This design was run with a modified .lib file in place of the original IHP SG13G2 PDK's. Gate delays, capacitances and power were changed (see the excerpt below), so these are not the results of the original IHP SG13G2. The PDK's .lef, .gds and wire RC files are unchanged.

--- src/rtl/pll_loop_filter_pkg.sv ---
// Shared types and helpers for the PLL loop filter slice.
package pll_pkg;

  typedef enum logic [1:0] {
    ERR_NONE = 2'b00,
    ERR_LAG  = 2'b01,
    ERR_LEAD = 2'b11
  } err_code_t;

  typedef enum logic [1:0] {
    UNLOCKED,
    CANDIDATE,
    LOCKED,
    SUSPECT
  } lock_state_t;

  // Phase-detector code to signed contribution (+1 lag, -1 lead, 0 otherwise).
  function automatic logic signed [1:0] err_to_int(err_code_t e);
    case (e)
      ERR_LAG:  return 2'sb01;
      ERR_LEAD: return 2'sb11;
      default:  return 2'sb00;
    endcase
  endfunction

endpackage

--- src/rtl/pll_loop_filter_if.sv ---
// Phase-error in / NCO step out bundle between the phase detector, loop filter and NCO.
interface pll_loop_filter_if #(
  parameter int unsigned PHASE_BITS = 32
);
  logic                  i_en;
  logic [1:0]            i_err;
  logic [PHASE_BITS-2:0] o_step;
  logic                  o_ld;
  logic                  o_locked;
  logic                  o_sat;

  modport master (
    output i_en, i_err,
    input  o_step, o_ld, o_locked, o_sat
  );

  modport slave (
    input  i_en, i_err,
    output o_step, o_ld, o_locked, o_sat
  );
endinterface

--- src/rtl/pll_loop_filter_lock_detect.sv ---
// Lock detector: counts consecutive in-tolerance error windows and tracks lock with
// a one-window grace state before dropping lock.
module pll_lock_detect
  import pll_pkg::*;
#(
  parameter int unsigned SW         = 4,
  parameter int unsigned LOCK_TOL   = 1,
  parameter int unsigned LOCK_COUNT = 64
) (
  input  logic          clk,
  input  logic          rst_n,
  input  logic          win_i,
  input  logic [SW-1:0] s_abs_i,
  output logic          locked_o
);

  localparam int unsigned RW = $clog2(LOCK_COUNT + 1);

  lock_state_t   state_q, state_d;
  logic [RW-1:0] run_q, run_d;
  logic          in_tol;

  // State and run counter registers.
  always_ff @(posedge clk) begin
    if (!rst_n) begin
      state_q <= UNLOCKED;
      run_q   <= '0;
    end else begin
      state_q <= state_d;
      run_q   <= run_d;
    end
  end

  // Next-state logic, evaluated only on a window strobe.
  always_comb begin
    state_d  = state_q;
    run_d    = run_q;
    in_tol   = (32'(s_abs_i) <= LOCK_TOL);
    locked_o = (state_q == LOCKED) || (state_q == SUSPECT);
    if (win_i) begin
      case (state_q)
        UNLOCKED: begin
          if (in_tol) begin
            run_d   = RW'(1);
            state_d = (LOCK_COUNT <= 1) ? LOCKED : CANDIDATE;
          end
        end
        CANDIDATE: begin
          if (in_tol) begin
            run_d = run_q + RW'(1);
            if (run_d >= RW'(LOCK_COUNT)) state_d = LOCKED;
          end else begin
            run_d   = '0;
            state_d = UNLOCKED;
          end
        end
        LOCKED: begin
          if (!in_tol) state_d = SUSPECT;
        end
        SUSPECT: begin
          if (in_tol) begin
            state_d = LOCKED;
          end else begin
            run_d   = '0;
            state_d = UNLOCKED;
          end
        end
        default: begin
          run_d   = '0;
          state_d = UNLOCKED;
        end
      endcase
    end
  end

endmodule

--- src/rtl/pll_loop_filter.sv ---
// PI loop filter for the digital PLL: decimates the phase-error code over fixed windows,
// updates a clamped integrator plus proportional term and produces the NCO phase step.
// Optional build macro PLL_LF_GEAR_SHIFT_EN lowers both gains by 4x while locked.
module pll_loop_filter
  import pll_pkg::*;
#(
  parameter int unsigned PHASE_BITS   = 32,
  parameter int unsigned NOMINAL_STEP = 2**20,
  parameter int unsigned UPDATE_DIV   = 16,
  parameter int unsigned KP_SH        = 8,
  parameter int unsigned KI_SH        = 2,
  parameter int unsigned LOCK_TOL     = 1,
  parameter int unsigned LOCK_COUNT   = 64
) (
  input  logic              i_clk,
  input  logic              i_rst_n,
  pll_loop_filter_if.slave  bus
);

  localparam int unsigned CW = (UPDATE_DIV > 2) ? $clog2(UPDATE_DIV) : 1;
  localparam int unsigned SW = $clog2(UPDATE_DIV) + 2;
  localparam int unsigned IW = PHASE_BITS + 1;
  localparam int unsigned WW = PHASE_BITS + 2;

  localparam logic signed [WW-1:0] ONE_W  = WW'(1);
  localparam logic signed [WW-1:0] NOM_W  = WW'(NOMINAL_STEP);
  localparam logic signed [WW-1:0] MAX_W  = (ONE_W <<< (PHASE_BITS - 1)) - ONE_W;
  localparam logic signed [WW-1:0] IMIN_W = ONE_W - NOM_W;
  localparam logic signed [WW-1:0] IMAX_W = MAX_W - NOM_W;

  logic [CW-1:0]            cnt_q, cnt_d;
  logic signed [SW-1:0]     sum_q, sum_d;
  logic                     win_q, win_d;
  logic signed [SW-1:0]     s_q, s_d;
  logic                     pend_q, pend_d;
  logic signed [IW-1:0]     integ_q, integ_d;
  logic signed [WW-1:0]     p_q, p_d;
  logic [PHASE_BITS-2:0]    step_q, step_d;
  logic                     ld_q, ld_d;
  logic                     sat_q, sat_d;
  logic                     init_q, init_d;

  err_code_t                code;
  logic signed [SW-1:0]     sum_new;
  logic signed [WW-1:0]     s_w, isum, ssum;
  logic [SW-1:0]            s_abs;
  logic                     locked;
  int unsigned              kp_eff, ki_eff;

  pll_lock_detect #(
    .SW         (SW),
    .LOCK_TOL   (LOCK_TOL),
    .LOCK_COUNT (LOCK_COUNT)
  ) u_lock (
    .clk      (i_clk),
    .rst_n    (i_rst_n),
    .win_i    (win_q),
    .s_abs_i  (s_abs),
    .locked_o (locked)
  );

  // Pipeline and window registers; reset drops any in-flight update.
  always_ff @(posedge i_clk) begin
    if (!i_rst_n) begin
      cnt_q   <= '0;
      sum_q   <= '0;
      win_q   <= 1'b0;
      s_q     <= '0;
      pend_q  <= 1'b0;
      integ_q <= '0;
      p_q     <= '0;
      step_q  <= (PHASE_BITS-1)'(NOMINAL_STEP);
      ld_q    <= 1'b0;
      sat_q   <= 1'b0;
      init_q  <= 1'b1;
    end else begin
      cnt_q   <= cnt_d;
      sum_q   <= sum_d;
      win_q   <= win_d;
      s_q     <= s_d;
      pend_q  <= pend_d;
      integ_q <= integ_d;
      p_q     <= p_d;
      step_q  <= step_d;
      ld_q    <= ld_d;
      sat_q   <= sat_d;
      init_q  <= init_d;
    end
  end

  // Window accumulation, PI update (window close + 1) and step output (window close + 2).
  always_comb begin
    cnt_d   = cnt_q;
    sum_d   = sum_q;
    win_d   = 1'b0;
    s_d     = s_q;
    pend_d  = win_q;
    integ_d = integ_q;
    p_d     = p_q;
    step_d  = step_q;
    sat_d   = sat_q;
    ld_d    = init_q | pend_q;
    init_d  = 1'b0;

    // The invalid code 2'b10 is folded to ERR_NONE before the enum cast.
    code    = (bus.i_err == 2'b10) ? ERR_NONE : err_code_t'(bus.i_err);
    sum_new = sum_q + SW'(err_to_int(code));

    if (bus.i_en) begin
      if (cnt_q == CW'(UPDATE_DIV - 1)) begin
        cnt_d = '0;
        sum_d = '0;
        win_d = 1'b1;
        s_d   = sum_new;
      end else begin
        cnt_d = cnt_q + CW'(1);
        sum_d = sum_new;
      end
    end

`ifdef PLL_LF_GEAR_SHIFT_EN
    kp_eff = locked ? ((KP_SH >= 2) ? KP_SH - 2 : 0) : KP_SH;
    ki_eff = locked ? ((KI_SH >= 2) ? KI_SH - 2 : 0) : KI_SH;
`else
    kp_eff = KP_SH;
    ki_eff = KI_SH;
`endif

    s_w  = WW'(s_q);
    isum = WW'(integ_q) + (s_w <<< ki_eff);
    if (win_q) begin
      if (isum < IMIN_W)      integ_d = IMIN_W[IW-1:0];
      else if (isum > IMAX_W) integ_d = IMAX_W[IW-1:0];
      else                    integ_d = isum[IW-1:0];
      p_d = s_w <<< kp_eff;
    end

    ssum = NOM_W + WW'(integ_q) + p_q;
    if (pend_q) begin
      if (ssum < ONE_W) begin
        step_d = (PHASE_BITS-1)'(1);
        sat_d  = 1'b1;
      end else if (ssum > MAX_W) begin
        step_d = MAX_W[PHASE_BITS-2:0];
        sat_d  = 1'b1;
      end else begin
        step_d = ssum[PHASE_BITS-2:0];
        sat_d  = 1'b0;
      end
    end

    s_abs = s_q[SW-1] ? SW'(-s_q) : SW'(s_q);
  end

  assign bus.o_step   = step_q;
  assign bus.o_ld     = ld_q;
  assign bus.o_sat    = sat_q;
  assign bus.o_locked = locked;

endmodule

--- src/flat_wrapper.sv ---
// flat-port wrapper written by rule: the top's interface ports become plain ports
module pll_loop_filter_flat import pll_pkg::*;
#(
  parameter int unsigned PHASE_BITS   = 32,
  parameter int unsigned NOMINAL_STEP = 2**20,
  parameter int unsigned UPDATE_DIV   = 16,
  parameter int unsigned KP_SH        = 8,
  parameter int unsigned KI_SH        = 2,
  parameter int unsigned LOCK_TOL     = 1,
  parameter int unsigned LOCK_COUNT   = 64
)
  (i_clk, i_rst_n, bus_i_en, bus_i_err, bus_o_step, bus_o_ld, bus_o_locked, bus_o_sat);
  pll_loop_filter_if #(.PHASE_BITS(PHASE_BITS)) bus_i ();
  input  logic i_clk;
  input  logic i_rst_n;
  input wire logic [$bits(bus_i.i_en)-1:0] bus_i_en;
  input wire logic [$bits(bus_i.i_err)-1:0] bus_i_err;
  output wire logic [$bits(bus_i.o_step)-1:0] bus_o_step;
  output wire logic [$bits(bus_i.o_ld)-1:0] bus_o_ld;
  output wire logic [$bits(bus_i.o_locked)-1:0] bus_o_locked;
  output wire logic [$bits(bus_i.o_sat)-1:0] bus_o_sat;
  assign bus_i.i_en = bus_i_en;
  assign bus_i.i_err = bus_i_err;
  assign bus_o_step = bus_i.o_step;
  assign bus_o_ld = bus_i.o_ld;
  assign bus_o_locked = bus_i.o_locked;
  assign bus_o_sat = bus_i.o_sat;
  pll_loop_filter #(.PHASE_BITS(PHASE_BITS), .NOMINAL_STEP(NOMINAL_STEP), .UPDATE_DIV(UPDATE_DIV), .KP_SH(KP_SH), .KI_SH(KI_SH), .LOCK_TOL(LOCK_TOL), .LOCK_COUNT(LOCK_COUNT)) u_core (.i_clk(i_clk), .i_rst_n(i_rst_n), .bus(bus_i));
endmodule
--- config.mk ---
export PLATFORM = ihp-sg13g2
export DESIGN_NAME = pll_loop_filter_flat
export DESIGN_NICKNAME = d
export VERILOG_FILES = /design/src/rtl/pll_loop_filter_pkg.sv /design/src/rtl/pll_loop_filter_if.sv /design/src/rtl/pll_loop_filter_lock_detect.sv /design/src/rtl/pll_loop_filter.sv /design/src/flat_wrapper.sv
export SDC_FILE = /design/constraint.sdc
export NUM_CORES = 1
export LEC_CHECK = 0
export BUFFER_PORTS_ARGS = -buffer_cell sg13g2_buf_2
export CAP_MARGIN = 20
export CORE_MARGIN = 25
export CORE_UTILIZATION = 57
export DETAILED_ROUTE_END_ITERATION = 12
export GPL_TIMING_DRIVEN = 1
export LIB_FILES = /design/modified/sg13g2_stdcell_typ_1p20V_25C.lib
export PLACE_DENSITY = 0.87
export SLEW_MARGIN = 20
export SYNTH_ARGS = -nofsm -noshare
export SYNTH_HDL_FRONTEND = slang
export SYNTH_SLANG_ARGS = --single-unit
export TNS_END_PERCENT = 5
--- constraint.sdc ---
create_clock -name i_clk -period 3.5 [get_ports i_clk]
set_clock_uncertainty 0.1 [all_clocks]
set_input_delay 0.7 -clock i_clk [delete_from_list [all_inputs] [get_ports i_clk]]
set_output_delay 0.7 -clock i_clk [all_outputs]
set_load 0.05 [all_outputs]
--- ihp-sg13g2_excerpts/config.mk ---
# Some lines of ihp-sg13g2/config.mk
# The design's config.mk overrides what is set with ?=.
export DONT_USE_CELLS += \
sg13g2_lgcp_1 \
sg13g2_sighold \
sg13g2_slgcp_1 \
sg13g2_dfrbp_2
export MIN_ROUTING_LAYER    ?= Metal2
export MAX_ROUTING_LAYER    ?= Metal5
--- ihp-sg13g2_excerpts/tech.lef ---
# Some lines of ihp-sg13g2/lef/sg13g2_tech.lef
LAYER Metal1
  TYPE ROUTING ;
  DIRECTION HORIZONTAL ;
  PITCH 0.42 ;
  WIDTH 0.16 ;
END Metal1
LAYER Metal2
  TYPE ROUTING ;
  DIRECTION VERTICAL ;
  PITCH 0.48 ;
  WIDTH 0.20 ;
END Metal2
LAYER Metal3
  TYPE ROUTING ;
  DIRECTION HORIZONTAL ;
  PITCH 0.42 ;
  WIDTH 0.20 ;
END Metal3
LAYER Metal4
  TYPE ROUTING ;
  DIRECTION VERTICAL ;
  PITCH 0.48 ;
  WIDTH 0.20 ;
END Metal4
LAYER Metal5
  TYPE ROUTING ;
  DIRECTION HORIZONTAL ;
  PITCH 0.42 ;
  WIDTH 0.20 ;
END Metal5
# Some lines of ihp-sg13g2/lef/sg13g2_stdcell.lef
SITE CoreSite
  CLASS CORE ;
  SIZE 0.48 BY 3.78 ;
END CoreSite
--- ihp-sg13g2_excerpts/setRC.tcl ---
# Some lines of ihp-sg13g2/setRC.tcl
# Resistance in kohm and capacitance in pF, per um of wire. Final timing uses extracted values instead.
set_layer_rc -layer Metal2 -resistance 2.53519E-03 -capacitance 1.69121E-04
set_layer_rc -layer Metal3 -resistance 1.54329E-03 -capacitance 1.82832E-04
set_layer_rc -layer Metal4 -resistance 6.31424E-04 -capacitance 1.66454E-04
set_layer_rc -layer Metal5 -resistance 6.84051E-04 -capacitance 8.57431E-05
set_wire_rc -signal -resistance 2.07259E-03 -capacitance 1.73072E-04
set_wire_rc -clock -resistance 2.48603E-03 -capacitance 1.44812E-04
--- ihp-sg13g2_excerpts/modified/cells.lib ---
/* modified .lib: these are not the original PDK's values */
/* Excerpt of the modified library that the flow read. Cells: for some kinds of gate, the type with
   the most total area after synthesis. Some cells of the worst setup path after layout are
   included. Some of that path's arcs have their delay table, with only the index points near the
   path's slews and loads. Where several tables fit an arc's edges, the slowest sets its delay;
   tables that set no delay on this path are left out. Further tables are examples, with their first
   few index points only. Other cells, attributes and tables are omitted. */
/* /design/modified/sg13g2_stdcell_typ_1p20V_25C.lib (modified) */
library (sg13g2_stdcell_typ_1p20V_25C) {
  delay_model : table_lookup;
  capacitive_load_unit (1,pf);
  leakage_power_unit : "1pW";
  time_unit : "1ns";
  voltage_unit : "1V";
  input_threshold_pct_fall : 50;
  input_threshold_pct_rise : 50;
  nom_voltage : 1.2;
  output_threshold_pct_fall : 50;
  output_threshold_pct_rise : 50;
  slew_lower_threshold_pct_fall : 20;
  slew_lower_threshold_pct_rise : 20;
  slew_upper_threshold_pct_fall : 80;
  slew_upper_threshold_pct_rise : 80;
  power_lut_template (POWER_7x7ds1) {
    variable_1 : input_transition_time;
    variable_2 : total_output_net_capacitance;
  }
  lu_table_template (TIMING_DELAY_7x7ds1) {
    variable_1 : input_net_transition;
    variable_2 : total_output_net_capacitance;
  }
  power_lut_template (passive_POWER_7x1ds1) {
    variable_1 : input_transition_time;
  }
  cell (sg13g2_a21oi_1) {
    area : 9.072;
    cell_leakage_power : 80.1339;
    pin (Y) {
      direction : "output";
      function : "!((A1*A2)+B1)";
      internal_power () {
        related_pin : "B1";
        rise_power (POWER_7x7ds1) {
          index_1 ("0.0186, 0.0966");
          index_2 ("0.001, 0.0234");
          values ( \
            "0.00275597, 0.00330585", \
            "0.00268293, 0.00300001" \
          );
        }
      }
    }
    pin (A1) {
      direction : "input";
      capacitance : 0.00265225;
      rise_capacitance : 0.00262761;
      fall_capacitance : 0.00267689;
    }
    pin (A2) {
      direction : "input";
      capacitance : 0.00268355;
      rise_capacitance : 0.00272432;
      fall_capacitance : 0.00264278;
    }
    pin (B1) {
      direction : "input";
      capacitance : 0.0025329;
      rise_capacitance : 0.00259494;
      fall_capacitance : 0.00247086;
    }
  }
  cell (sg13g2_a221oi_1) {
    area : 14.5152;
    pin (Y) {
      direction : "output";
      function : "!((A1*A2)+(B1*B2)+C1)";
      timing () {
        related_pin : "A2";
        timing_sense : negative_unate;
        timing_type : combinational;
        when : "(A1 * !B1 * !B2 * !C1)";
        cell_fall (TIMING_DELAY_7x7ds1) {
          index_1 ("0.0966, 0.174, 0.3294, 0.6408");
          index_2 ("0.001, 0.0234");
          values ( \
            "0.122867, 0.267799", \
            "0.155783, 0.314244", \
            "0.205381, 0.392319", \
            "0.276244, 0.516884" \
          );
        }
      }
    }
    pin (A1) {
      direction : "input";
      capacitance : 0.00261056;
      rise_capacitance : 0.0025883;
      fall_capacitance : 0.00263283;
    }
    pin (A2) {
      direction : "input";
      capacitance : 0.00264217;
      rise_capacitance : 0.00268467;
      fall_capacitance : 0.00259969;
    }
    pin (B1) {
      direction : "input";
      capacitance : 0.00257359;
      rise_capacitance : 0.00256626;
      fall_capacitance : 0.00258091;
    }
    pin (B2) {
      direction : "input";
      capacitance : 0.00265812;
      rise_capacitance : 0.00271502;
      fall_capacitance : 0.00260123;
    }
    pin (C1) {
      direction : "input";
      capacitance : 0.00251319;
      rise_capacitance : 0.00258137;
      fall_capacitance : 0.00244502;
    }
  }
  cell (sg13g2_and2_1) {
    area : 9.072;
    cell_leakage_power : 145.867;
    pin (X) {
      direction : "output";
      function : "(A*B)";
      timing () {
        related_pin : "A";
        timing_sense : positive_unate;
        timing_type : combinational;
        cell_rise (TIMING_DELAY_7x7ds1) {
          index_1 ("0.0186, 0.0966");
          index_2 ("0.001, 0.0234, 0.039");
          values ( \
            "0.08022, 0.163449, 0.21633", \
            "0.11917, 0.203576, 0.256365" \
          );
        }
      }
    }
    pin (A) {
      direction : "input";
      capacitance : 0.00274596;
      rise_capacitance : 0.00274792;
      fall_capacitance : 0.002744;
    }
    pin (B) {
      direction : "input";
      capacitance : 0.00273901;
      rise_capacitance : 0.00279666;
      fall_capacitance : 0.00268136;
    }
  }
  cell (sg13g2_buf_1) {
    area : 7.2576;
    cell_leakage_power : 79.4282;
    pin (X) {
      direction : "output";
      function : "A";
      timing () {
        related_pin : "A";
        timing_sense : positive_unate;
        timing_type : combinational;
        cell_fall (TIMING_DELAY_7x7ds1) {
          index_1 ("0.0186, 0.0966");
          index_2 ("0.001, 0.0234");
          values ( \
            "0.0816824, 0.167231", \
            "0.132496, 0.220311" \
          );
        }
      }
    }
    pin (A) {
      direction : "input";
      capacitance : 0.00258026;
      rise_capacitance : 0.00261371;
      fall_capacitance : 0.00254682;
    }
  }
  cell (sg13g2_dfrbpq_1) {
    area : 48.9888;
    cell_leakage_power : 377.782;
    pin (Q) {
      direction : "output";
      function : "IQ";
      timing () {
        related_pin : "CLK";
        timing_sense : non_unate;
        timing_type : rising_edge;
        cell_rise (TIMING_DELAY_7x7ds1) {
          index_1 ("0.0186, 0.0966");
          index_2 ("0.001, 0.0234");
          values ( \
            "0.165691, 0.234849", \
            "0.205516, 0.275284" \
          );
        }
      }
    }
    pin (CLK) {
      direction : "input";
      capacitance : 0.00293586;
      rise_capacitance : 0.00314751;
      fall_capacitance : 0.00268893;
      internal_power () {
        rise_power (passive_POWER_7x1ds1) {
          index_1 ("0.0186, 0.0966");
          values ( \
            "0.0159074, 0.0153511" \
          );
        }
      }
    }
    pin (D) {
      direction : "input";
      capacitance : 0.0015048;
      rise_capacitance : 0.0014941;
      fall_capacitance : 0.0015155;
    }
    pin (RESET_B) {
      direction : "input";
      capacitance : 0.00539186;
      rise_capacitance : 0.00540239;
      fall_capacitance : 0.00538308;
    }
    ff (IQ,IQN) {
      clear : "RESET_B'";
      clocked_on : "CLK";
      next_state : "D";
    }
  }
  cell (sg13g2_inv_1) {
    area : 5.4432;
    cell_leakage_power : 49.7725;
    pin (Y) {
      direction : "output";
      function : "!(A)";
      timing () {
        related_pin : "A";
        timing_sense : negative_unate;
        timing_type : combinational;
        cell_rise (TIMING_DELAY_7x7ds1) {
          index_1 ("0.0186, 0.0966");
          index_2 ("0.001, 0.0234, 0.039");
          values ( \
            "0.0205647, 0.0848969, 0.128137", \
            "0.0398334, 0.127379, 0.172342" \
          );
        }
      }
    }
    pin (A) {
      direction : "input";
      capacitance : 0.00237998;
      rise_capacitance : 0.00242294;
      fall_capacitance : 0.00233704;
    }
  }
  cell (sg13g2_mux2_1) {
    area : 18.144;
    cell_leakage_power : 221.705;
    pin (X) {
      direction : "output";
      function : "(!S*A0)+(S*A1)";
      timing () {
        related_pin : "A0";
        timing_sense : positive_unate;
        timing_type : combinational;
        cell_rise (TIMING_DELAY_7x7ds1) {
          index_1 ("0.0186, 0.0966, 0.174");
          index_2 ("0.001, 0.0234");
          values ( \
            "0.0769849, 0.1458", \
            "0.111591, 0.18073", \
            "0.13514, 0.20515" \
          );
        }
      }
    }
    pin (A0) {
      direction : "input";
      capacitance : 0.00314202;
      rise_capacitance : 0.00319;
      fall_capacitance : 0.00309403;
    }
    pin (A1) {
      direction : "input";
      capacitance : 0.00325961;
      rise_capacitance : 0.0033074;
      fall_capacitance : 0.00321182;
    }
    pin (S) {
      direction : "input";
      capacitance : 0.00570685;
      rise_capacitance : 0.00575915;
      fall_capacitance : 0.00565455;
    }
  }
  cell (sg13g2_nand2_1) {
    area : 7.2576;
    cell_leakage_power : 49.5598;
    pin (Y) {
      direction : "output";
      function : "!(A*B)";
    }
    pin (A) {
      direction : "input";
      capacitance : 0.00245304;
      rise_capacitance : 0.00248849;
      fall_capacitance : 0.00241759;
    }
    pin (B) {
      direction : "input";
      capacitance : 0.0025314;
      rise_capacitance : 0.00263163;
      fall_capacitance : 0.00243117;
    }
  }
  cell (sg13g2_nand3_1) {
    area : 9.072;
    pin (Y) {
      direction : "output";
      function : "!(A*B*C)";
      timing () {
        related_pin : "C";
        timing_sense : negative_unate;
        timing_type : combinational;
        cell_fall (TIMING_DELAY_7x7ds1) {
          index_1 ("0.3294, 0.6408");
          index_2 ("0.001, 0.0234, 0.039");
          values ( \
            "0.139271, 0.333835, 0.446961", \
            "0.173714, 0.418518, 0.545145" \
          );
        }
      }
    }
    pin (A) {
      direction : "input";
      capacitance : 0.0024478;
      rise_capacitance : 0.00247838;
      fall_capacitance : 0.00241723;
    }
    pin (B) {
      direction : "input";
      capacitance : 0.00255807;
      rise_capacitance : 0.00264767;
      fall_capacitance : 0.00246846;
    }
    pin (C) {
      direction : "input";
      capacitance : 0.00253229;
      rise_capacitance : 0.00263521;
      fall_capacitance : 0.00242938;
    }
  }
  cell (sg13g2_nor2_1) {
    area : 7.2576;
    cell_leakage_power : 76.2896;
    pin (Y) {
      direction : "output";
      function : "!(A+B)";
    }
    pin (A) {
      direction : "input";
      capacitance : 0.00282783;
      rise_capacitance : 0.00280133;
      fall_capacitance : 0.00285434;
    }
    pin (B) {
      direction : "input";
      capacitance : 0.00271473;
      rise_capacitance : 0.00278328;
      fall_capacitance : 0.00264617;
    }
  }
  cell (sg13g2_nor4_2) {
    area : 21.7728;
    pin (Y) {
      direction : "output";
      function : "!(A+B+C+D)";
      timing () {
        related_pin : "C";
        timing_sense : negative_unate;
        timing_type : combinational;
        cell_rise (TIMING_DELAY_7x7ds1) {
          index_1 ("0.0186, 0.0966");
          index_2 ("0.001, 0.0468, 0.078");
          values ( \
            "0.13083, 0.524104, 0.787856", \
            "0.164686, 0.561459, 0.826009" \
          );
        }
      }
    }
    pin (A) {
      direction : "input";
      capacitance : 0.00535576;
      rise_capacitance : 0.00529389;
      fall_capacitance : 0.00541762;
    }
    pin (B) {
      direction : "input";
      capacitance : 0.00531696;
      rise_capacitance : 0.00530082;
      fall_capacitance : 0.00533309;
    }
    pin (C) {
      direction : "input";
      capacitance : 0.00527502;
      rise_capacitance : 0.00530114;
      fall_capacitance : 0.00524889;
    }
    pin (D) {
      direction : "input";
      capacitance : 0.00514659;
      rise_capacitance : 0.00531837;
      fall_capacitance : 0.00497481;
    }
  }
  cell (sg13g2_o21ai_1) {
    area : 9.072;
    cell_leakage_power : 121.574;
    pin (Y) {
      direction : "output";
      function : "!((A1+A2)*B1)";
      timing () {
        related_pin : "A1";
        timing_sense : negative_unate;
        timing_type : combinational;
        cell_rise (TIMING_DELAY_7x7ds1) {
          index_1 ("0.0966, 0.174");
          index_2 ("0.001, 0.0234, 0.039");
          values ( \
            "0.133488, 0.358445, 0.509141", \
            "0.159438, 0.397271, 0.548519" \
          );
        }
      }
      internal_power () {
        related_pin : "B1";
        rise_power (POWER_7x7ds1) {
          index_1 ("0.0186, 0.0966, 0.174");
          index_2 ("0.001, 0.0234");
          values ( \
            "0.00177792, 0.00231708", \
            "0.00161691, 0.00206929", \
            "0.00177258, 0.00191743" \
          );
        }
      }
    }
    pin (A1) {
      direction : "input";
      capacitance : 0.00276467;
      rise_capacitance : 0.00284063;
      fall_capacitance : 0.00268871;
    }
    pin (A2) {
      direction : "input";
      capacitance : 0.00273929;
      rise_capacitance : 0.00289258;
      fall_capacitance : 0.002586;
    }
    pin (B1) {
      direction : "input";
      capacitance : 0.0026319;
      rise_capacitance : 0.00270569;
      fall_capacitance : 0.0025581;
    }
  }
  cell (sg13g2_or2_1) {
    area : 9.072;
    cell_leakage_power : 81.5754;
    pin (X) {
      direction : "output";
      function : "(A+B)";
    }
    pin (A) {
      direction : "input";
      capacitance : 0.00239469;
      rise_capacitance : 0.00238552;
      fall_capacitance : 0.00240384;
    }
    pin (B) {
      direction : "input";
      capacitance : 0.00222821;
      rise_capacitance : 0.00227849;
      fall_capacitance : 0.00217791;
    }
  }
  cell (sg13g2_or4_1) {
    area : 14.5152;
    pin (X) {
      direction : "output";
      function : "(A+B+C+D)";
      timing () {
        related_pin : "D";
        timing_sense : positive_unate;
        timing_type : combinational;
        cell_fall (TIMING_DELAY_7x7ds1) {
          index_1 ("0.0186, 0.0966");
          index_2 ("0.001, 0.0234, 0.039");
          values ( \
            "0.153382, 0.247909, 0.293575", \
            "0.181568, 0.276481, 0.321733" \
          );
        }
      }
    }
    pin (A) {
      direction : "input";
      capacitance : 0.00251021;
      rise_capacitance : 0.00252299;
      fall_capacitance : 0.00249744;
    }
    pin (B) {
      direction : "input";
      capacitance : 0.00242224;
      rise_capacitance : 0.00245628;
      fall_capacitance : 0.0023882;
    }
    pin (C) {
      direction : "input";
      capacitance : 0.00239046;
      rise_capacitance : 0.00243991;
      fall_capacitance : 0.00234102;
    }
    pin (D) {
      direction : "input";
      capacitance : 0.00231082;
      rise_capacitance : 0.00241197;
      fall_capacitance : 0.00220967;
    }
  }
  cell (sg13g2_tiehi) {
    area : 7.2576;
    cell_leakage_power : 34.259;
    pin (L_HI) {
      direction : "output";
      function : "1";
    }
  }
  cell (sg13g2_xnor2_1) {
    area : 14.5152;
    cell_leakage_power : 149.971;
    pin (Y) {
      direction : "output";
      function : "!(A^B)";
      timing () {
        related_pin : "A";
        timing_sense : non_unate;
        timing_type : combinational;
        cell_rise (TIMING_DELAY_7x7ds1) {
          index_1 ("0.0186, 0.0966");
          index_2 ("0.0234, 0.039, 0.0648");
          values ( \
            "0.195736, 0.290164, 0.446368", \
            "0.229512, 0.324323, 0.480624" \
          );
        }
      }
    }
    pin (A) {
      direction : "input";
      capacitance : 0.00483474;
      rise_capacitance : 0.00486328;
      fall_capacitance : 0.0048062;
    }
    pin (B) {
      direction : "input";
      capacitance : 0.00437595;
      rise_capacitance : 0.00439426;
      fall_capacitance : 0.00435763;
    }
  }
}
The following results are with the modified .lib, not the original.
Word-level counts from Yosys, hierarchy flattened

Index checks and enable logic that the tools add are counted.

Output and inout port bits: 34
Register bits after elaboration: 100
Memories kept: 0
Bits in latches: 0
Logic and storage cells: 68
Input bits: 5
Memory bits (read-only): 0
Bits in writable memories: 0

Add/subtract/negate cells: 7
Multiply operators: 0
Mux-type cells: 23
Shifts and indexed selects: 0
Divide/modulo/power cells: 0
Order comparisons: 6
Eq/ne operators: 11
Bitwise operators: 1
Reduce and logical (&&, ||, !) cells: 7

Operator list:

| cell                                                                               | number |
|---|---|
| 34-bit by 32-bit greater-than comparator with 1-bit output (second input constant) | 2 |
| 33-bit 2-to-1 mux                                                                  | 2 |
| 31-bit 2-to-1 mux                                                                  | 2 |
| 22-bit by 33-bit adder with 34-bit output (first input constant)                   | 1 |
| 33-bit by 8-bit adder with 34-bit output                                           | 1 |
| 34-bit by 14-bit adder with 34-bit output                                          | 1 |
| 34-bit by 2-bit < comparator with 1-bit output (second input constant)             | 1 |
| 34-bit by 21-bit < comparator with 1-bit output (second input constant)            | 1 |
| 7-bit 2-to-1 mux                                                                   | 3 |
| 7-bit one-hot mux with 3 select lines                                              | 1 |
| 2-bit 2-to-1 mux                                                                   | 6 |
| 6-bit 2-to-1 mux                                                                   | 2 |
| 2-bit equality test (second input constant)                                        | 4 |
| 2-bit one-hot mux with 4 select lines                                              | 1 |
| 4-bit AND reduction                                                                | 2 |
| 7-bit by 1-bit adder with 7-bit output (second input constant)                     | 1 |
| 7-bit greater-or-equal comparator (second input constant)                          | 1 |
| 6-bit by 2-bit adder with 6-bit output                                             | 1 |
| 6-bit by 1-bit less-or-equal comparator with 1-bit output (second input constant)  | 1 |
| 2-bit != test (second input constant)                                              | 3 |
| 6-bit negator                                                                      | 1 |
| 4-bit by 1-bit adder with 4-bit output (second input constant)                     | 1 |
| 2-bit by 1-bit equality test with 1-bit output (second input constant)             | 2 |
| 4-bit equality test (second input constant)                                        | 1 |
| 9 further kinds                                                                    | 13 |

Longest topological paths before layout

Word-level depth: 6
Mapped depth: 18
Depth with buffers taken out: 11

Modules after synthesis

A second synthesis with hierarchy kept.

Cells, all modules: 1093
Area, all modules: 14660.6 µm²

By module, submodules not included:

| module          | area each (µm²) | instances | cells an instance |
|---|---|---|---|
| pll_loop_filter | 13628.4         | 1         | 1021 |
| pll_lock_detect | 1032.2          | 1         | 72 |

Worst setup path before layout

No wires, ideal clock.

Kind: register to register
From: reg u_core.s_q[1]
To: reg u_core.integ_q[8]
Slack: 38 ps
Stages on the path, launching flop included: 19
Period minus slack after synthesis: 3462 ps
Data required time: 3272 ps
Data arrival time: 3233 ps
Path through: dfrbpq_1 buf_8 a22oi_1 o21ai_1 buf_4 a221oi_1 buf_4 a21o_2 buf_8 mux2_1 xnor2_1 or4_1 nor4_2 buf_8 nand3_1 buf_4 buf_16 a221oi_1 a21o_1

Word-level cells in the longest chain between the ends: 4

RTL lines:

| element                                                    | line                   | text |
|---|---|---|
| start: declaration                                         | pll_loop_filter.sv:34  | `logic signed [SW-1:0] s_q, s_d;` |
| start signal: assignment                                   | pll_loop_filter.sv:68  | `s_q <= '0;` |
| start signal: assignment                                   | pll_loop_filter.sv:80  | `s_q <= s_d;` |
| 33-bit by 8-bit adder with 34-bit output (*)               | pll_loop_filter.sv:130 | `isum = WW'(integ_q) + (s_w <<< ki_eff);` |
| 34-bit by 32-bit greater-than comparator with 1-bit output | pll_loop_filter.sv:133 | `else if (isum > IMAX_W) integ_d = IMAX_W[IW-1:0];` |
| 33-bit 2-to-1 mux                                          | pll_loop_filter.sv:133 |  |
| 33-bit 2-to-1 mux (*)                                      | pll_loop_filter.sv:132 | `if (isum < IMIN_W) integ_d = IMIN_W[IW-1:0];` |
| end signal: assignment                                     | pll_loop_filter.sv:82  | `integ_q <= integ_d;` |
| end: declaration                                           | pll_loop_filter.sv:36  | `logic signed [IW-1:0] integ_q, integ_d;` |

Mark *: on every way between the ends. The rest lies on a longest branch, timed or not.
A chain may end at the register's enable or synchronous reset.

Worst setup path in the final report

From: reg u_core.integ_q[2]
To: reg u_core.integ_q[3]

Word-level cells in the longest chain between the ends: 4

RTL lines:

| element                                                    | line |
|---|---|
| 33-bit by 8-bit adder with 34-bit output (*)               | pll_loop_filter.sv:130 |
| 34-bit by 32-bit greater-than comparator with 1-bit output | pll_loop_filter.sv:133 |
| 33-bit 2-to-1 mux                                          | pll_loop_filter.sv:133 |
| 33-bit 2-to-1 mux (*)                                      | pll_loop_filter.sv:132 |

Marked as above.

Use of the excerpt's cells after synthesis

Instances and area:

| cell type                     | number | area (µm²) |
|---|---|---|
| dfrbpq_1                      | 99     | 4849.9 |
| a21oi_1                       | 113    | 1025.1 |
| o21ai_1                       | 107    | 970.7 |
| nand2_1                       | 116    | 841.9 |
| nor2_1                        | 101    | 733.0 |
| xnor2_1                       | 47     | 682.2 |
| buf_1                         | 73     | 529.8 |
| mux2_1                        | 20     | 362.9 |
| nand3_1                       | 36     | 326.6 |
| a221oi_1                      | 22     | 319.3 |
| and2_1                        | 31     | 281.2 |
| inv_1                         | 48     | 261.3 |
| nor4_2                        | 7      | 152.4 |
| or2_1                         | 15     | 136.1 |
| or4_1                         | 7      | 101.6 |
| tiehi                         | 1      | 7.3 |
| types not in the excerpt (19) | 262    | 3041.8 |
| total                         | 1105   | 14623.1 |

Cell delays on the worst setup path of the routed design

Loads are pin plus wire capacitance. Wire resistance can move a delay away from a plain table lookup.

Kind: register to register
Launch clock arrival: 0.5301 ns

Arcs:

| cell type | timing arc | edge in and out | wire delay to the input (ns) | slew at the input (ns) | load capacitance (pF) | arc delay (ns) |
|---|---|---|---|---|---|---|
| dfrbpq_1  | CLK->Q     | rise->rise      | 0.0000                       | 0.0626                 | 0.0085                | 0.2113 |
| a22oi_1   | A2->Y      | rise->fall      | 0.0001                       | 0.0470                 | 0.0097                | 0.1352 |
| o21ai_1   | A1->Y      | fall->rise      | 0.0001                       | 0.1120                 | 0.0144                | 0.2744 |
| a221oi_1  | A2->Y      | rise->fall      | 0.0002                       | 0.2438                 | 0.0035                | 0.1973 |
| buf_2     | A->X       | fall->fall      | 0.0000                       | 0.1338                 | 0.0228                | 0.2153 |
| buf_1     | A->X       | fall->fall      | 0.0008                       | 0.0767                 | 0.0103                | 0.1558 |
| or4_1     | D->X       | fall->fall      | 0.0001                       | 0.0649                 | 0.0250                | 0.2694 |
| buf_2     | A->X       | fall->fall      | 0.0004                       | 0.1186                 | 0.0121                | 0.1851 |
| nor4_2    | C->Y       | fall->rise      | 0.0001                       | 0.0524                 | 0.0065                | 0.1926 |
| a21o_1    | B1->X      | rise->rise      | 0.0001                       | 0.2316                 | 0.0118                | 0.2138 |
| xnor2_1   | A->Y       | rise->rise      | 0.0001                       | 0.0890                 | 0.0404                | 0.3289 |
| nand3_1   | C->Y       | rise->fall      | 0.0013                       | 0.3699                 | 0.0110                | 0.2334 |
| buf_8     | A->X       | fall->fall      | 0.0001                       | 0.1619                 | 0.0484                | 0.2144 |
| buf_2     | A->X       | fall->fall      | 0.0011                       | 0.0579                 | 0.0115                | 0.1450 |
| a221oi_1  | A1->Y      | fall->rise      | 0.0001                       | 0.0480                 | 0.0056                | 0.2205 |
| a21o_1    | B1->X      | rise->rise      | 0.0001                       | 0.1928                 | 0.0032                | 0.1650 |

Data arrival time: 3.8920 ns
Data required time: 3.8077 ns
Slack: -0.0843 ns

The following results are with the modified .lib, not the original.
==> flow_metrics.tcl <==
set metrics [dict create \
    rsz0062_at_grt "true" \
    route.detailed.drc 0 \
    hold-path-endpoint "u_core.bus.o_step[21]$_SDFFE_PN0P_" \
    post-route-util 0.690 \
    ys_types 35 \
    syn_inst 1105 \
    ant_nets 0 \
    nWellTaps 0 \
    yosys.area.top_type "dfrbpq_1" \
    layout.nets 1330 \
    grtUsageTotal 0.0981 \
    grt_pass1_vias 8281 \
    die_area_um2 44200 \
    path_cells "a22oi_1 -> o21ai_1 -> a221oi_1 -> buf_2 -> buf_1 -> or4_1 -> buf_2 -> nor4_2 -> a21o_1 -> xnor2_1 -> nand3_1 -> buf_8 -> buf_2 -> a221oi_1 -> a21o_1" \
    synth.top_cell.area_share 0.332 \
    tritoncts "built" \
    slowest_delay_ps 330 \
    pwr_density_cell_nw_per_um2 220 \
    placed_cell_area_um2 15800 \
    drv_cap 0 \
    setup_viol 22 \
    yosysSeqAreaShare 0.332 \
    start_util 0.592 \
    rows 41 \
    fin_crit_ps 3580 \
    reg2reg_from "u_core.integ_q[2]$_SDFFE_PN0P_" \
    vias 8953 \
    synth.area.top_cells "dfrbpq_1, a21oi_1, o21ai_1, nand2_1, nor2_1" \
    critPathLaunch "u_core.integ_q[2]$_SDFFE_PN0P_" \
    failed_checks "max-fanout violations, negative setup slack" \
    grt_pass1_wl_um 52200 \
    grt_max_degree 17 \
    critPathMostFrequentCell "buf_2" \
    reg2reg_depth 15 \
    drv_fanout 1 \
    cts_buffers 17 \
    r2r_end "u_core.integ_q[3]$_SDFFE_PN0P_" \
    ys_warn_count 1 \
    area_growth_pct 16.5 \
    drtIter0Drc 799 \
    cp-end-kind "register" \
    post_drt_wl_per_cell_um 25.4 \
    hpwl_um 26200 \
    htreeDepth 4 \
    cts_root_buf "buf_8" \
    cp-start-kind "register" \
    final_area_um2 17000 \
    gp_congestion 0.597 \
    clk-insertion-delay-late_ps 540 \
    layout_common_cells "buf_1, nand2_1, a21oi_1" \
    clkTransAtPathRegs_ps 60 \
    drv_slew 0 \
    fin_ws_ps -84.3 \
    clock.fmax_mhz 279 \
    grt_overflow 0 \
    finalCritPeriodShare 1.02 \
    ir_drop_mv 6.47 \
    hp-class "reg2reg" \
    dieWidth_um 210 \
    io_buffers 38 \
    crit_required_ps 3810 \
    io_pins 39 \
    final_common_cell "buf_1" \
    diodes 0 \
    cp_slowest_cell "xnor2_1" \
    antenna_found_initial 0 \
    crit_type "reg2reg" \
    tightest_slew_ps 532 \
    p_leak_nw 376 \
    status "finished with violations" \
    avgSynthCellArea_um2 13.2 \
    die_h_um 210 \
    r2r_setup_slack_ps -80 \
    hold_viol 0 \
    core_area_um2 24700 \
    setup_tns_ps -956 \
    syn_area_um2 14600 \
    hp-start "u_core.bus.o_step[21]$_SDFFE_PN0P_" \
    cts.sinks 99 \
    min_path_cells 2 \
    worstPathArrival_ps 3890 \
    synth_seq_cells 99 \
    drive_above_1_share 0.0921 \
    cp_max_fo 6 \
    cts_buffer_depth 2 \
    slew_headroom 0.788 \
    wl_um 33900 \
    routed_via_density 6.70 \
    dr.pass1.iters 5 \
]
## layer usage
metal | share of wire | track usage | vias to the layer above | wire length [um]
Metal4 | 0.12 | 0.0138 | 13 | 4020
Metal2 | 0.49 | 0.257 | 4048 | 16700
Metal3 | 0.39 | 0.136 | 598 | 13100
Metal1 | - | - | 4294 | -
Metal5 | 0.0012 | 0 | - | 41
## power by group
part / switching [mW] / total, mW / internal (mW)
logic: 0.0409 / 0.0649 / 0.0240
registers: 0.00530 / 2.20 / 2.20
clock network: 0.389 / 1.48 / 1.09
total: 0.435 / 3.74 / 3.31
## sequential cells by signal (all words and copies together) (netlist names)
signal                 count
u_core.p_q                 6
u_core.bus.o_step         31
u_core.pend_q              1
u_core.init_q              1
u_core.sum_q               6
u_core.bus.o_sat           1
u_core.integ_q            32
u_core.bus.o_ld            1
u_core.u_lock.state_q      2
u_core.pend_d              1
u_core.u_lock.run_q        7
u_core.s_q                 6
u_core.cnt_q               4
## Yosys cell counts (all sizes together)
cell    instances
a21o           22
a21oi         114
a221oi         22
a22oi          26
and2           31
and3           10
and4           11
buf           106
dfrbpq         99
inv            48
mux2           20
nand2         116
nand2b         23
nand3          36
nand3b         11
nand4          33
nor2          101
nor2b          11
nor3           34
nor4           29
o21ai         107
or2            15
or3             9
or4             7
tiehi           1
xnor2          47
xor2           16
## cell type report
| type | instances | area, um2 |
|---|---|---|
| Tie cell | 99 | 719 |
| Clock buffer | 30 | 867 |
| Inverter | 48 | 261 |
| Fill cell | 1190 | 7650 |
| Sequential cell | 99 | 4850 |
| Timing Repair Buffer | 209 | 1770 |
| Multi-Input combinational cell | 851 | 8570 |
## worst max path at each step
stage | to | slack, ps
finish | u_core.integ_q[3]$_SDFFE_PN0P_ | -80
global route | u_core.integ_q[12]$_SDFFE_PN0P_ | -320
CTS | u_core.integ_q[8]$_SDFFE_PN0P_ | -60
detailed placement | u_core.bus.o_step[8]$_SDFFE_PN0P_ | -130
global placement | u_core.integ_q[13]$_SDFFE_PN0P_ | 50
floorplan | u_core.integ_q[8]$_SDFFE_PN0P_ | 40
## per-stage QoR
stage	std cells	setup WS [ps]	hold WS [ps]	power (mW)
floorplan	1203	38.4	215	2.29
global placement	1286	51.3	231	2.30
detailed placement	1287	-130	242	2.30
CTS	1317	-56.0	262	3.75
global route	1336	-317	277	3.81
finish	1336	-84.3	253	3.74
## kinds of logic after synthesis
| group | after synthesis | share of synthesized area |
|---|---|---|
| and+or+nand+nor | 477 | 0.297 |
| other | 1 | 0.000496 |
| DFF | 99 | 0.332 |
| buffers and inverters | 154 | 0.0861 |
| AOI/OAI and AO/OA | 291 | 0.198 |
| muxes | 20 | 0.0248 |
| xor gates and xnor gates | 63 | 0.0625 |
## worst max-delay path: cells and delay by family (launching register included)
| kind | cells | cell delay (ps) |
|---|---|---|
| buffers and inverters | 5 | 930 |
| DFF | 1 | 210 |
| xor gates and xnor gates | 1 | 330 |
| AOI/OAI and AO/OA | 6 | 1210 |
| and+or+nand+nor | 3 | 690 |
## repair_timing
item                                    in CTS  in global routing
pin swaps                                    6                 29
cloned                                       0                  0
hold buffers                                 0                  0
endpoints found under the setup margin      29                 41
gates resized for setup                      6                 28
setup buffers                                0                 19
(Power assumes the default switching activity.)
